<file path="config.mk">
export PLATFORM = ihp-sg13g2
export DESIGN_NAME = plasticity_row_scheduler
export DESIGN_NICKNAME = d
export VERILOG_FILES = /design/src/rtl/plasticity_pkg.sv /design/src/rtl/plast_req_fifo.sv /design/src/rtl/plasticity_row_scheduler.sv
export SDC_FILE = /design/constraint.sdc
export NUM_CORES = 1
export LEC_CHECK = 0
export BUFFER_PORTS_ARGS = -buffer_cell sg13g2_buf_4
export CAP_MARGIN = 20
export CORE_AREA = 18 18 302 305
export DETAILED_ROUTE_END_ITERATION = 12
export DIE_AREA = 0 0 320 323
export SLEW_MARGIN = 20
export SYNTH_ARGS = -nofsm -noshare
export SYNTH_HDL_FRONTEND = slang
export SYNTH_HIERARCHICAL = 1
export SYNTH_SLANG_ARGS = --single-unit
</file>
<file path="constraint.sdc">
create_clock -name clk -period 6.7 [get_ports clk]
set_input_delay 1.005 -clock clk [delete_from_list [all_inputs] [get_ports clk]]
set_output_delay 1.005 -clock clk [all_outputs]
set_load 0.01 [all_outputs]
</file>
<file path="src/rtl/plasticity_pkg.sv">
// Shared types for the plasticity row scheduler: reward type, queued request
// record and scheduler FSM state encoding.
package plasticity_pkg;

  localparam int MAX_ROW_W = 16;

  typedef logic signed [7:0] reward_t;

  typedef struct packed {
    logic [MAX_ROW_W-1:0] row;
    reward_t              reward;
  } sched_req_t;

  typedef enum logic [1:0] {
    S_IDLE,
    S_START,
    S_WAIT
  } sched_state_t;

endpackage

</file>
<file path="src/rtl/plast_req_fifo.sv">
// Synchronous request FIFO with occupancy output; the head entry is readable
// whenever the level is non-zero, and push/pop may coincide.
module plast_req_fifo
  import plasticity_pkg::*;
#(
  parameter int DEPTH = 8,
  localparam int LVL_W = $clog2(DEPTH) + 1
) (
  input  logic             clk,
  input  logic             rst,
  input  logic             i_push,
  input  sched_req_t       i_data,
  input  logic             i_pop,
  output sched_req_t       o_data,
  output logic [LVL_W-1:0] o_level
);

  localparam int AW = $clog2(DEPTH);

  sched_req_t       mem_q [DEPTH];
  sched_req_t       mem_d [DEPTH];
  logic [AW-1:0]    wr_ptr_q, wr_ptr_d;
  logic [AW-1:0]    rd_ptr_q, rd_ptr_d;
  logic [LVL_W-1:0] level_q, level_d;
  logic             do_push, do_pop;

  // Overflow/underflow are refused here too, so a misbehaving caller cannot corrupt pointers.
  always_comb begin
    do_push  = i_push && (level_q != LVL_W'(DEPTH));
    do_pop   = i_pop && (level_q != '0);
    mem_d    = mem_q;
    wr_ptr_d = wr_ptr_q;
    rd_ptr_d = rd_ptr_q;
    level_d  = level_q;
    if (do_push) begin
      mem_d[wr_ptr_q] = i_data;
      wr_ptr_d        = wr_ptr_q + 1'b1;
    end
    if (do_pop) begin
      rd_ptr_d = rd_ptr_q + 1'b1;
    end
    if (do_push && !do_pop) begin
      level_d = level_q + 1'b1;
    end else if (!do_push && do_pop) begin
      level_d = level_q - 1'b1;
    end
  end

  always_ff @(posedge clk) begin
    if (rst) begin
      mem_q    <= '{default: '0};
      wr_ptr_q <= '0;
      rd_ptr_q <= '0;
      level_q  <= '0;
    end else begin
      mem_q    <= mem_d;
      wr_ptr_q <= wr_ptr_d;
      rd_ptr_q <= rd_ptr_d;
      level_q  <= level_d;
    end
  end

  assign o_data  = mem_q[rd_ptr_q];
  assign o_level = level_q;

endmodule

</file>
<file path="src/rtl/plasticity_row_scheduler.sv">
// Round-robin collects reward-modulated row requests into a FIFO and issues them
// one at a time to the row engine with a watchdog. PLAST_SCHED_STATS_EN adds counters.
module plasticity_row_scheduler
  import plasticity_pkg::*;
#(
  parameter int NUM_REQ     = 4,
  parameter int ROW_W       = 10,
  parameter int FIFO_DEPTH  = 8,
  parameter int TIMEOUT_CYC = 4096
) (
  input  logic                          clk,
  input  logic                          rst,
  input  logic                          i_enable,
  input  logic [NUM_REQ-1:0]            i_req_valid,
  output logic [NUM_REQ-1:0]            o_req_ready,
  input  logic [NUM_REQ*ROW_W-1:0]      i_req_row,
  input  logic [NUM_REQ*8-1:0]          i_req_reward,
  output logic                          o_eng_start,
  output reward_t                       o_eng_reward,
  output logic [ROW_W-1:0]              o_eng_row,
  input  logic                          i_eng_busy,
  input  logic                          i_eng_done,
  output logic                          o_busy,
  output logic                          o_row_done,
  output logic                          o_timeout,
  output logic [$clog2(FIFO_DEPTH):0]   o_level
`ifdef PLAST_SCHED_STATS_EN
  ,
  output logic [15:0]                   o_cnt_issued,
  output logic [15:0]                   o_cnt_zero_drop,
  output logic [15:0]                   o_cnt_timeout
`endif
);

  localparam int LVL_W = $clog2(FIFO_DEPTH) + 1;
  localparam int PTR_W = $clog2(NUM_REQ);
  localparam int WD_W  = $clog2(TIMEOUT_CYC) + 1;

  sched_state_t     state_q, state_d;
  logic [PTR_W-1:0] rr_ptr_q, rr_ptr_d;
  logic [WD_W-1:0]  watchdog_q, watchdog_d;
  logic [ROW_W-1:0] eng_row_q, eng_row_d;
  reward_t          eng_reward_q, eng_reward_d;
  logic             eng_start_q, eng_start_d;
  logic             row_done_q, row_done_d;
  logic             timeout_q, timeout_d;

  logic [LVL_W-1:0] fifo_level;
  sched_req_t       fifo_head, push_data;
  logic             push, pop, can_accept, grant_found;
  logic [PTR_W-1:0] grant_idx, cand;
  logic [ROW_W-1:0] grant_row;
  reward_t          grant_reward;

  plast_req_fifo #(.DEPTH(FIFO_DEPTH)) u_fifo (
    .clk    (clk),
    .rst    (rst),
    .i_push (push),
    .i_data (push_data),
    .i_pop  (pop),
    .o_data (fifo_head),
    .o_level(fifo_level)
  );

  // Grant is withheld while full even if a pop is happening, which keeps the FIFO free of same-cycle races.
  always_comb begin
    can_accept  = !rst && (fifo_level < LVL_W'(FIFO_DEPTH));
    grant_found = 1'b0;
    grant_idx   = '0;
    cand        = '0;
    o_req_ready = '0;
    for (int i = 0; i < NUM_REQ; i++) begin
      cand = PTR_W'((int'(rr_ptr_q) + i) % NUM_REQ);
      if (can_accept && !grant_found && i_req_valid[cand]) begin
        grant_found = 1'b1;
        grant_idx   = cand;
      end
    end
    o_req_ready[grant_idx] = grant_found;
    grant_row    = i_req_row[int'(grant_idx)*ROW_W +: ROW_W];
    grant_reward = i_req_reward[int'(grant_idx)*8 +: 8];
    // Zero-reward requests are acknowledged but dropped: the engine would ignore them anyway.
    push             = grant_found && (grant_reward != '0);
    push_data.row    = MAX_ROW_W'(grant_row);
    push_data.reward = grant_reward;
    rr_ptr_d         = rr_ptr_q;
    if (grant_found) begin
      rr_ptr_d = (grant_idx == PTR_W'(NUM_REQ - 1)) ? '0 : grant_idx + 1'b1;
    end
  end

  always_comb begin
    state_d      = state_q;
    watchdog_d   = watchdog_q;
    eng_row_d    = eng_row_q;
    eng_reward_d = eng_reward_q;
    eng_start_d  = 1'b0;
    row_done_d   = 1'b0;
    timeout_d    = 1'b0;
    pop          = 1'b0;
    unique case (state_q)
      S_IDLE: begin
        if (i_enable && (fifo_level != '0) && !i_eng_busy) begin
          pop          = 1'b1;
          eng_row_d    = ROW_W'(fifo_head.row);
          eng_reward_d = fifo_head.reward;
          eng_start_d  = 1'b1;
          watchdog_d   = '0;
          state_d      = S_START;
        end
      end
      S_START: state_d = S_WAIT;
      S_WAIT: begin
        watchdog_d = watchdog_q + 1'b1;
        if (i_eng_done) begin
          row_done_d = 1'b1;
          state_d    = S_IDLE;
        end else if (watchdog_q == WD_W'(TIMEOUT_CYC - 1)) begin
          timeout_d = 1'b1;
          state_d   = S_IDLE;
        end
      end
      default: state_d = S_IDLE;
    endcase
  end

  always_ff @(posedge clk) begin
    if (rst) begin
      state_q      <= S_IDLE;
      rr_ptr_q     <= '0;
      watchdog_q   <= '0;
      eng_row_q    <= '0;
      eng_reward_q <= '0;
      eng_start_q  <= 1'b0;
      row_done_q   <= 1'b0;
      timeout_q    <= 1'b0;
    end else begin
      state_q      <= state_d;
      rr_ptr_q     <= rr_ptr_d;
      watchdog_q   <= watchdog_d;
      eng_row_q    <= eng_row_d;
      eng_reward_q <= eng_reward_d;
      eng_start_q  <= eng_start_d;
      row_done_q   <= row_done_d;
      timeout_q    <= timeout_d;
    end
  end

  assign o_eng_start  = eng_start_q;
  assign o_eng_row    = eng_row_q;
  assign o_eng_reward = eng_reward_q;
  assign o_row_done   = row_done_q;
  assign o_timeout    = timeout_q;
  assign o_level      = fifo_level;
  assign o_busy       = (fifo_level != '0) || (state_q != S_IDLE);

`ifdef PLAST_SCHED_STATS_EN
  logic [15:0] cnt_issued_q, cnt_issued_d;
  logic [15:0] cnt_zero_drop_q, cnt_zero_drop_d;
  logic [15:0] cnt_timeout_q, cnt_timeout_d;

  // Saturating event counters.
  always_comb begin
    cnt_issued_d    = cnt_issued_q;
    cnt_zero_drop_d = cnt_zero_drop_q;
    cnt_timeout_d   = cnt_timeout_q;
    if (pop && (cnt_issued_q != 16'hFFFF)) cnt_issued_d = cnt_issued_q + 16'd1;
    if (grant_found && (grant_reward == '0) && (cnt_zero_drop_q != 16'hFFFF))
      cnt_zero_drop_d = cnt_zero_drop_q + 16'd1;
    if (timeout_d && (cnt_timeout_q != 16'hFFFF)) cnt_timeout_d = cnt_timeout_q + 16'd1;
  end

  always_ff @(posedge clk) begin
    if (rst) begin
      cnt_issued_q    <= '0;
      cnt_zero_drop_q <= '0;
      cnt_timeout_q   <= '0;
    end else begin
      cnt_issued_q    <= cnt_issued_d;
      cnt_zero_drop_q <= cnt_zero_drop_d;
      cnt_timeout_q   <= cnt_timeout_d;
    end
  end

  assign o_cnt_issued    = cnt_issued_q;
  assign o_cnt_zero_drop = cnt_zero_drop_q;
  assign o_cnt_timeout   = cnt_timeout_q;
`endif

endmodule

</file>
Yosys cells after proc, flatten, opt, wreduce, memory -nomap -nowiden
Cells that the tools add are included.
W data, S select, Z words.

word-level totals
  input bits = 81
  word-level logic and storage cells = 133
  output and inout port bits = 30
  register bits = 240

operators by class
  multiply operators = 1
  order comparisons = 10
  reduce and logical (&&, ||, !) cells = 36
  add/sub/neg operators = 9
  equality and inequality tests = 7
  bitwise operators = 4
  shift-type cells = 2
  mux-type cells = 37

operators by type and width
  kind                     count
  $bwmux W192              1
  $bmux W24 S3             1
  $demux W24 S3            1
  $shiftx A40 B7 Y10       1
  $mux W18                 2
  $shiftx A32 B6 Y8        1
  $pmux W13 S2             1
  $mux W24                 1
  $logic_and A1 B1 Y1      17
  $mux W2                  8
  $lt A2 B3 Y1 const B     5
  $add A13 B1 Y13 const B  1
  $eq A13 B12 Y1 const B   1
  $mux W1                  13
  $mux W13                 1
  $bmux W1 S2              4
  $ge A4 B4 Y1 const B     2
  $mux W4                  2
  $not A3 Y4               2
  $reduce_bool A8 Y1       1
  $logic_not A1 Y1         7
  $add A3 B1 Y3 const B    2
  $pmux W2 S3              1
  $reduce_and A2 Y1        3
  other kinds (22)         27

Depth between registers and ports, before layout
Gate-level depths: netlist (run 1).

  word-level depth = 24
  gate-level depth with buffers = 17
  depth with buffers taken out = 11

Cells and area by module
Netlist (run 1), hierarchy kept.

by module, submodules not included
  module                    cells each  times used  area each (µm²)  sequential area each (µm²)
  plast_req_fifo            851         1           19648.1          9895.7
  plasticity_row_scheduler  234         1           4292.8           1861.6

Worst setup path before layout (run 1)
OpenSTA, ideal clock, no wires.

  path type = in2reg
  from = input i_req_valid[2]
  to = register u_fifo/mem_q[74] (netlist bit)
  arrival = 2756 ps
  cell stages on the path = 17
  path buffers = 6
  library setup time = 118 ps
  data required time = 6582 ps
  setup slack = 3826 ps
  cells stage by stage = buf_8 > mux4_1 > nor2_1 > nor4_2 > nor2b_1 > buf_4 > buf_4 > mux4_1 > nor4_2 > a21oi_1 > buf_8 > nor2b_2 > nor2b_2 > nand3_1 > buf_8 > buf_16 > mux2_1

on the way
  word-level cells in the longest chain between the ends = 20
  elaborated cells on any way between the ends = 31
  classes of those cells = shift (1); mux (17); reduce/logical (13)

ends and longest elaborated chain
  what                              line                            text
  from (decl)                       plasticity_row_scheduler.sv:14  input logic [NUM_REQ-1:0] i_req_valid,
  $bmux W1 S2                       plasticity_row_scheduler.sv:74  if (can_accept && !grant_found && i_req_valid[cand]) begin
  $mux W1 (not written as such)     plasticity_row_scheduler.sv:74
  $logic_and A1 B1 Y1               plasticity_row_scheduler.sv:74
  $mux W1                           plasticity_row_scheduler.sv:74
  $logic_not A1 Y1                  plasticity_row_scheduler.sv:74
  $logic_and A1 B1 Y1 (2 in a row)  plasticity_row_scheduler.sv:74
  $mux W1                           plasticity_row_scheduler.sv:74
  $logic_not A1 Y1                  plasticity_row_scheduler.sv:74
  [4 not listed]                    n/a
  $logic_and A1 B1 Y1 (2 in a row)  plasticity_row_scheduler.sv:74
  $mux W2 *                         plasticity_row_scheduler.sv:74
  $shiftx A32 B6 Y8 *               plasticity_row_scheduler.sv:81  grant_reward = i_req_reward[int'(grant_idx)*8 +: 8];
  net grant_reward[0]               plasticity_row_scheduler.sv:53  reward_t grant_reward;
  $reduce_bool A8 Y1 *              plasticity_row_scheduler.sv:83  push = grant_found && (grant_reward != '0);
  $logic_and A1 B1 Y1 *             plasticity_row_scheduler.sv:83
  net push                          plasticity_row_scheduler.sv:50  logic push, pop, can_accept, grant_found;
  $logic_and A1 B1 Y1 *             plast_req_fifo.sv:29            do_push = i_push && (level_q != LVL_W'(DEPTH));
  to (signal assigned)              plast_req_fifo.sv:56            mem_q <= mem_d;
  to (decl)                         plast_req_fifo.sv:20            sched_req_t mem_q [DEPTH];

The timed path passes the listed nets; every way through them passes the cells marked *. The select of a mux whose other input is x is not followed.
A chain may end at the register's enable or synchronous reset.

Worst setup path after layout (run 1)
  from = input i_req_valid[2]
  to = register u_fifo/mem_q[28] (netlist bit)

The elaborated chain is that of the path after synthesis.

==> impl_results.md, run 1 <==
* Gr ovfl total at 0
* Die height at 323 microns
* CP Capture Type: register
* Syn-to-layout area delta at 21.95%
* CTS tree: done
* GRT Total Usage at 0.04636
* Largest net degree at the start of global routing at 17
* Final total power at between 3 and 4 mW
* DP HPWL at around 27000 microns
* Routed WL per cell at just under 30 microns
* Yosys warns at 4
* PortBufs at 110
* Max VDD drop at around 2 mV
* First drt pass iteration count at 4
* PD cells at ~140 nW/um^2
* Max-fanout violation count at 1
* Resized Gates After CTS at 0
* Post-CTS Hold Buffers at 0
* Initial Utilization at 0.2439
* Clk buf depth at 3
* Number of DRC markers in iteration 0 at approximately 260
* Most used cell, CP: buf_1
* RD Place Congestion at 0.5861
* Worst path cell trace: buf_4 > buf_1 > mux4_1 > nor4_2 > nor2_2 > buf_1 > mux4_1 > nor4_1 > a21oi_1 > buf_1 > nor2b_2 > nand4_1 > buf_1 > buf_1 > mux2_1
* Critical Path RT at around 6900 ps
* Total number of vias at 7084
* Run status: finished with violations
* Via/cell ratio at roughly 5.7
* Die area at 103400 sq um
* Slowest Stage Delay on Critical Path at a little under 400 ps
* WP data arrival at between 3000 and 4000 ps
* WS Path Type: in -> reg
* Routed Metal4 length at about 160 microns
* Number of global-route vias before repair at around 8000
* Metal3 Routed Length at roughly 19000 microns
* Synthesized area at ~20000 sq um
* RSZ-0062 raised after global routing: no
* Metal2 WL at about 17000 microns
* Core area at around 80000 sq um
* CTS Sinks at 192
* Setup violators final at 0
* Global-route wire length before repair at between 50000 and 60000 microns
* H-tree levels at 5
* Crit Reg-Reg Startpoint: rr_ptr_q[1]
* Row count at 75
* FILL cells at around 5200
* Die X-Extent at ~320 microns
* Syn Inst Count at a little over 900
* I/O pin count at roughly 110
* Lkg Pwr at approximately 3700 nW
* Actual slew at the worst max-slew pin at around 520 ps
* Fin. Hold Viols at 0
* Failing checks: max-fanout violations
* Hold WC Path Type: reg -> reg
* Rel. slew slack at 0.7925
* Final Max Tran Viols at 0
* Average size of a mapped cell at 21.55 sq um
* Share of cells above drive strength 1 at 0.1386
* Maxcap violations at 0
* Minimum clock period at roughly 3800 ps
* Post-CTS Setup Bufs at 0
* Hold Startpoint: o_eng_row[5]
* Nets at around 1300
* TNS Setup at 0 ps
* Antenna cells at 0
* Antenna-violating nets left at 0
* Period utilisation layout at 0.5667
* Setup Skew at around 5.3 ps
* CP startpoint: i_req_valid[2]
* DRC violation count after routing at 0
* Slowest-stage cell, CP: nand4_1
* Worst-Skew Late Latency at about 290 ps
* Initial antenna violation count at 0
* Routed WL at around 36000 microns
* Element type at the critical path start: input pin
* Post-placement setup slack at 2623 ps
* FMAX at 263.4 MHz
* Tap Cells at 0
* Clock Tree Root: buf_16
* Worst-path clk slew at 20 ps
* CTS Buf Count at just under 50
* Setup ws final at about 2900 ps
* CP max FO at 8
[through the flow]
stage,util,cell area (sq um),cells,hold slack (ps)
6_report,0.2974,23920,1234,299.8
5_1_grt,0.2974,23920,1234,311.2
4_1_cts,0.2974,23920,1234,304.6
3_5_place_dp,0.2698,21690,1185,297.2
3_3_place_gp,0.2698,21690,1185,292.7
2_1_floorplan,-,20990,1100,284.1
[final timing paths]
path | to | slack [ps] | depth (start not counted)
setup / recovery | u_fifo/mem_q[28] | 2900 | 15
hold / removal | o_eng_row[5] | 300 | 2
setup reg to reg | u_fifo/mem_q[28] | 3480 | 14
hold reg to reg | o_eng_row[5] | 300 | 2
[layout by cell type, fill, tap and decap left out, types with 3 or more instances in the layout]
master / n
a21o_1: 3
a21oi_1: 29
a221oi_1: 5
a22oi_1: 3
and2_1: 5
buf_1: 79
buf_16: 49
buf_4: 110
dfrbpq_1: 192
inv_1: 13
mux2_1: 162
mux4_1: 57
nand2_1: 47
nand2b_1: 6
nand3_1: 14
nand3b_1: 3
nand4_1: 6
nor2_1: 35
nor2b_1: 174
nor2b_2: 3
nor3_1: 7
nor4_1: 5
nor4_2: 3
o21ai_1: 5
tiehi: 192
xnor2_1: 9
xor2_1: 6
[report_power, final]
group	switching (mW)	internal [mW]
Sequential	0.0121	1.59
Clock	0.419	1.06
Combinational	0.117	0.136
Total	0.548	2.79
[flip-flops by register name, summed over array words and instances (netlist names), 2 cells and up]
name             cells
u_fifo/o_level       4
o_eng_reward         8
watchdog_q          13
rr_ptr_q             2
u_fifo/wr_ptr_q      3
u_fifo/rd_ptr_q      3
o_eng_row           10
state_q              2
u_fifo/mem_q       144
[final cells by class]
cell class / instances / area, sq um / share of cell area
clock buffer: 49 / 2223 / 0.09293
timing repair buffer: 189 / 2170 / 0.09073
tie: 192 / 1393 / 0.05826
sequential: 192 / 9406 / 0.3933
inverter: 13 / 70.76 / 0.002959
multi-input combinational: 599 / 8655 / 0.3619
[worst max-delay path, delay by kind of cell]
family | cells | cell delay, ps
buffers and inverters | 6 | 1290
AOI/OAI and AO/OA | 1 | 120
muxes | 3 | 670
and+or+nand+nor | 5 | 870
[layer usage]
metal   part of all wire  GRT usage  vias to the layer above
Metal5                 0          0                        -
Metal4            0.0045          0                        0
Metal3              0.53    0.08842                       51
Metal2              0.46    0.09739                     3230
Metal1                 -          -                     3803
Power figures use the tool's default switching activity.
==> inputs of run 2 (changes only) <==
==> constraint.sdc (replaced) <==
create_clock -name clk -period 3.5 [get_ports clk]
set_input_delay 0.525 -clock clk [delete_from_list [all_inputs] [get_ports clk]]
set_output_delay 0.525 -clock clk [all_outputs]
set_load 0.01 [all_outputs]
==> run 2 against run 1 <==
  * The flow still finishes with violations (max-fanout violations)
  * Non-clock buffer count grew 5
  * Via count fell by 0.56%
  * Design area increased by 0.27%
  * Final cell count is 0.41% higher
  * Global-route usage barely moved
  * Clock power is 91% higher
==> impl_results.md, run 2 (synthesized netlist as in run 1, its figures left out) <==
* Run status: finished with violations
* Failing checks: max-fanout violations
* Antenna-violating nets left at 0
* WS Path Type: reg -> reg
* Post-CTS Setup Bufs at 0
* Die height at approximately 320 microns
* Fin. Hold Viols at 0
* Max VDD drop at approximately 5.3 mV
* DP HPWL at between 20000 and 30000 microns
* Worst-path clk slew at about 20 ps
* CP Capture Type: register
* Final core utilization at 0.2982
* Clk buf depth at 3
* Antenna cells at 0
* PD cells at around 270 nW/um^2
* Max FFs per register at around 140
* Total number of vias at between 7000 and 8000
* Global-route wire length before repair at between 50000 and 60000 microns
* Gr ovfl total at 0
* GRT Total Usage at 0.04684
* TNS Setup at 0 ps
* CTS tree: done
* RSZ-0062 raised after global routing: no
* Worst hold margin at around 300 ps
* Syn-to-layout area delta at 22.29%
* Clock Tree Root: buf_16
* Max-fanout violation count at 1
* Period utilisation layout at 0.8340
* PortBufs at 110
* Element type at the critical path start: register
* First drt pass iteration count at 4
* Metal3 Routed Length at slightly below 20000 microns
* CP max FO at 8
* Die X-Extent at between 300 and 400 microns
* Setup violators final at 0
* Metal2 WL at about 17000 microns
* Core area at just over 80000 sq um
* Post-CTS Hold Buffers at 0
* Commonest cells after routing, fill and taps aside: 192 x dfrbpq_1, 192 x tiehi, 174 x nor2b_1
* Maxcap violations at 0
* Actual slew at the worst max-slew pin at a little over 500 ps
* Routed Metal4 length at around 230 microns
* Post-placement setup slack at 330.4 ps
* Setup ws final at 581.0 ps
* CTS Buf Count at between 40 and 50
* I/O pin count at around 110
* Hold WC Path Type: reg -> reg
* WP data arrival at 3080 ps
* Rel. slew slack at 0.7957
* FMAX at 342.6 MHz
* Row count at 75
* CTS Sinks at ~190
* RD Place Congestion at between 0.5 and 0.6
* Final total power at about 6.4 mW
* Resized Gates After CTS at 0
* Number of global-route vias before repair at slightly below 8000
* DRC violation count after routing at 0
* H-tree levels at 5
* R2R Setup Slk at about 580 ps
* Routed WL at roughly 36000 microns
* Final Max Tran Viols at 0
* Number of DRC markers in iteration 0 at between 200 and 300
* Die area at 103400 sq um
* Largest net degree at the start of global routing at 17
* Share of cells above drive strength 1 at 0.1412
* Initial antenna violation count at 0
* Nets at between 1000 and 1500
* Lkg Pwr at between 3000 and 4000 nW
* Critical Path RT at about 3700 ps
* Setup Skew at roughly 17 ps
* Minimum clock period at between 2000 and 3000 ps
* Tap Cells at 0
* Via/cell ratio at about 5.7
* Initial Utilization at 0.2439
* Routed WL per cell at a little under 30 microns
* Top register by number of flip-flops: u_fifo/mem_q
* Worst-Skew Late Latency at 300 ps
[run 2: power breakdown]
group / switching (mW) / internal [mW]
clock: 0.802 / 2.03
sequential: 0.0243 / 3.05
combinational: 0.225 / 0.263
total: 1.05 / 5.34
[run 2: final timing paths]
check | startpoint | cells after the start | to
worst min-delay path | o_eng_row[0] | 2 | o_eng_row[0]
worst max register to register | rr_ptr_q[0] | 13 | u_fifo/mem_q[178]
worst min register to register | o_eng_row[0] | 2 | o_eng_row[0]
worst max-delay path | rr_ptr_q[0] | 13 | u_fifo/mem_q[178]
[run 2: worst max-delay path, cell delays in order (launching register included)]
cell	delay (ps)
dfrbpq_1	230
buf_1	200
mux4_1	270
nand3_1	60
nor2b_1	440
buf_1	230
mux4_1	150
nor4_2	60
a21oi_1	180
nor2b_2	190
nor2b_2	130
nand2_1	310
buf_4	210
mux2_1	140
[run 2: layout make-up]
class / count / area, sq um
Clock buffer: 49 / 2223
Fill cell: 5203 / 56440
Inverter: 13 / 70.76
Multi-Input combinational cell: 599 / 8655
Sequential cell: 192 / 9406
Tie cell: 192 / 1393
Timing Repair Buffer: 194 / 2235
[run 2: routing by layer]
| layer | vias to the layer above | part of all wire | GRT usage |
|---|---|---|---|
| Metal1 | 3799 | - | - |
| Metal5 | - | 0 | 0 |
| Metal2 | 3196 | 0.45 | 0.09685 |
| Metal3 | 49 | 0.54 | 0.09054 |
| Metal4 | 0 | 0.0063 | 0.00004165 |
[run 2: per-stage QoR]
step	cells	area (sq um)
6_report	1239	23980
3_5_place_dp	1190	21760
3_3_place_gp	1190	21760
2_1_floorplan	1100	20990
4_1_cts	1239	23980
5_1_grt	1239	23980
==> inputs of run 3 (changes only) <==
==> constraint.sdc (replaced) <==
create_clock -name clk -period 2.7 [get_ports clk]
set_input_delay 0.405 -clock clk [delete_from_list [all_inputs] [get_ports clk]]
set_output_delay 0.405 -clock clk [all_outputs]
set_load 0.01 [all_outputs]
==> run 3 against run 2 <==
  * The flow still finishes with violations (max-fanout violations)
  * Register-to-register slack got worse by 310 ps
  * Wire length up 0.64%
  * Hold slack worse by 37 ps
  * Design area rose by 0.66%
  * Clock power rose by 29%
  * Global-route usage hardly changed
==> impl_results.md, run 3 (synthesized netlist as in run 1, its figures left out) <==
* CP Capture Type: register
* Via/cell ratio at 5.707
* Placement Cell Area at between 20000 and 25000 sq um
* Resized Gates After CTS at 0
* Maxcap violations at 0
* Hold path cells at 2
* Setup violators final at 0
* Row count at between 70 and 80
* FF-to-FF End: u_fifo/mem_q[137]
* Fin. Hold Viols at 0
* Antenna cells at 0
* Element type at the critical path start: register
* Max VDD drop at slightly below 6 mV
* Critical path buffer and inverter count at 3
* PD cells at about 340 nW/um^2
* Share of cells above drive strength 1 at 0.1536
* WP data arrival at between 2000 and 3000 ps
* Max FFs per register at about 140
* FMAX at between 400 and 500 MHz
* Routed WL per cell at a little under 30 microns
* GRT Total Usage at 0.04674
* Clock Tree Root: buf_16
* CP startpoint: rr_ptr_q[0]
* Antenna-violating nets left at 0
* Hold EP: o_timeout
* RSZ-0062 raised after global routing: no
* Crit Reg-Reg Startpoint: rr_ptr_q[0]
* First drt pass iteration count at 4
* Die area at just over 100000 sq um
* Setup Skew at ~5.4 ps
* Max-fanout violation count at 1
* Sequential share of power at 0.481
* Slowest Stage Delay on Critical Path at 320 ps
* Sw frac at 0.1641
* Final total power at a little over 8 mW
* Final Max Tran Viols at 0
* Commonest cells after routing, fill and taps aside: 192 x dfrbpq_1, 192 x tiehi, 174 x nor2b_1
* Clock share of power at 0.441
* Actual slew at the worst max-slew pin at between 500 and 600 ps
* CTS tree: done
* RD Place Congestion at slightly below 0.6
* Sw Pwr at between 1 and 1.5 mW
* H-tree levels at 5
* Total number of vias at about 7000
* Fin area at ~24000 sq um
* Final Non-Filler Cells at about 1300
* Die X-Extent at roughly 320 microns
* Syn-to-layout area delta at 23.09%
* Period utilisation layout at 0.9000
* Die height at about 320 microns
* Post-CTS Hold Buffers at 0
* DRC violation count after routing at 0
* Top register by number of flip-flops: u_fifo/mem_q
* DP Cell Count at 1201
* R2R Setup Slk at 270 ps
* Number of DRC markers in iteration 0 at approximately 280
* Run status: finished with violations
* Post-CTS Setup Bufs at 0
* FILL cells at around 5200
* Minimum clock period at around 2400 ps
* I/O pin count at between 100 and 150
* Pint at between 6 and 7 mW
* Initial antenna violation count at 0
* Largest net degree at the start of global routing at 17
* Reg2Reg Depth at 13
* Combinational Power Share at 0.078
* Number of global-route vias before repair at approximately 8000
* Routed WL at approximately 37000 microns
* Initial Utilization at 0.2439
* Worst path cell trace: buf_1 > nor3_2 > a22oi_1 > nor4_2 > nor2_2 > buf_8 > mux4_1 > nor4_2 > a21oi_1 > nor2b_2 > and3_1 > buf_4 > mux2_1
* Tap Cells at 0
* Rel. slew slack at 0.7741
* Nets at approximately 1300
* WS Path Type: reg -> reg
* CP max FO at 8
* Worst-path clk slew at 20 ps
* Clk buf depth at 3
* Gr ovfl total at 0
* TNS Setup at 0 ps
* Slowest-stage cell, CP: and3_1
* CTS Buf Count at a little under 50
* Lkg Pwr at around 3700 nW
* Most used cell, CP: nor4_2
* Global-route wire length before repair at 55910 microns
* Core area at roughly 80000 sq um
* PortBufs at 110
* CTS Sinks at ~190
* Failing checks: max-fanout violations
* Critical Path RT at 2870 ps
* DP HPWL at 28170 microns
* Worst-Skew Late Latency at around 290 ps
* Final core utilization at 0.3002
* Hold Startpoint: i_eng_done
* Hold WC Path Type: in -> reg
* Top delay family on crit path: simple AND/OR/NAND/NOR gates
-- run 3: cell count changes in the layout (fill, tap and decap cells not counted), sizes merged --
| cell | before | now |
|---|---|---|
| buf | 243 | 254 |
-- run 3: how the worst max path moves through the flow --
| stage | cells past startpoint | slack, ps | to |
|---|---|---|---|
| floorplan | 17 | 430 | u_fifo/mem_q[80] |
| global placement | 14 | 140 | u_fifo/mem_q[136] |
| detailed placement | 14 | 90 | u_fifo/mem_q[137] |
| CTS | 13 | 250 | u_fifo/mem_q[126] |
| global route | 15 | 70 | u_fifo/mem_q[82] |
| finish | 13 | 270 | u_fifo/mem_q[137] |
-- run 3: metal layers --
metal   track usage  up-vias  wire (microns)
Metal5            0        -               0
Metal4   0.00004165        0             410
Metal3      0.09051       59           19440
Metal2      0.09643     3242           16700
Metal1            -     3833               -
-- run 3: layout make-up --
type	instances	area (sq um)	area share
clock buffer	49	2223	0.09207
inverter	13	70.76	0.002931
sequential	192	9406	0.3896
timing repair buffer	205	2393	0.09914
tie	192	1393	0.05772
multi-input combinational	599	8655	0.3585
-- run 3: power groups by stage --
stage / combinational [mW] / sequential, mW / clock, mW
final: 0.648 / 3.99 / 3.66
after global routing: 0.706 / 3.99 / 3.81
after CTS: 0.653 / 3.99 / 3.69
after detailed placement: 0.650 / 4.02 / 0
after global placement: 0.642 / 4.02 / 0
after floorplan: 0.488 / 4.01 / 0
-- run 3: through the flow --
| step | setup WS [ps] | hold slack [ps] |
|---|---|---|
| finish | 269.9 | 261.3 |
| global route | 72.30 | 226.8 |
| floorplan | 428.5 | 284.1 |
| CTS | 253.5 | 228.4 |
| detailed placement | 94.24 | 294.1 |
| global placement | 141.9 | 292.9 |
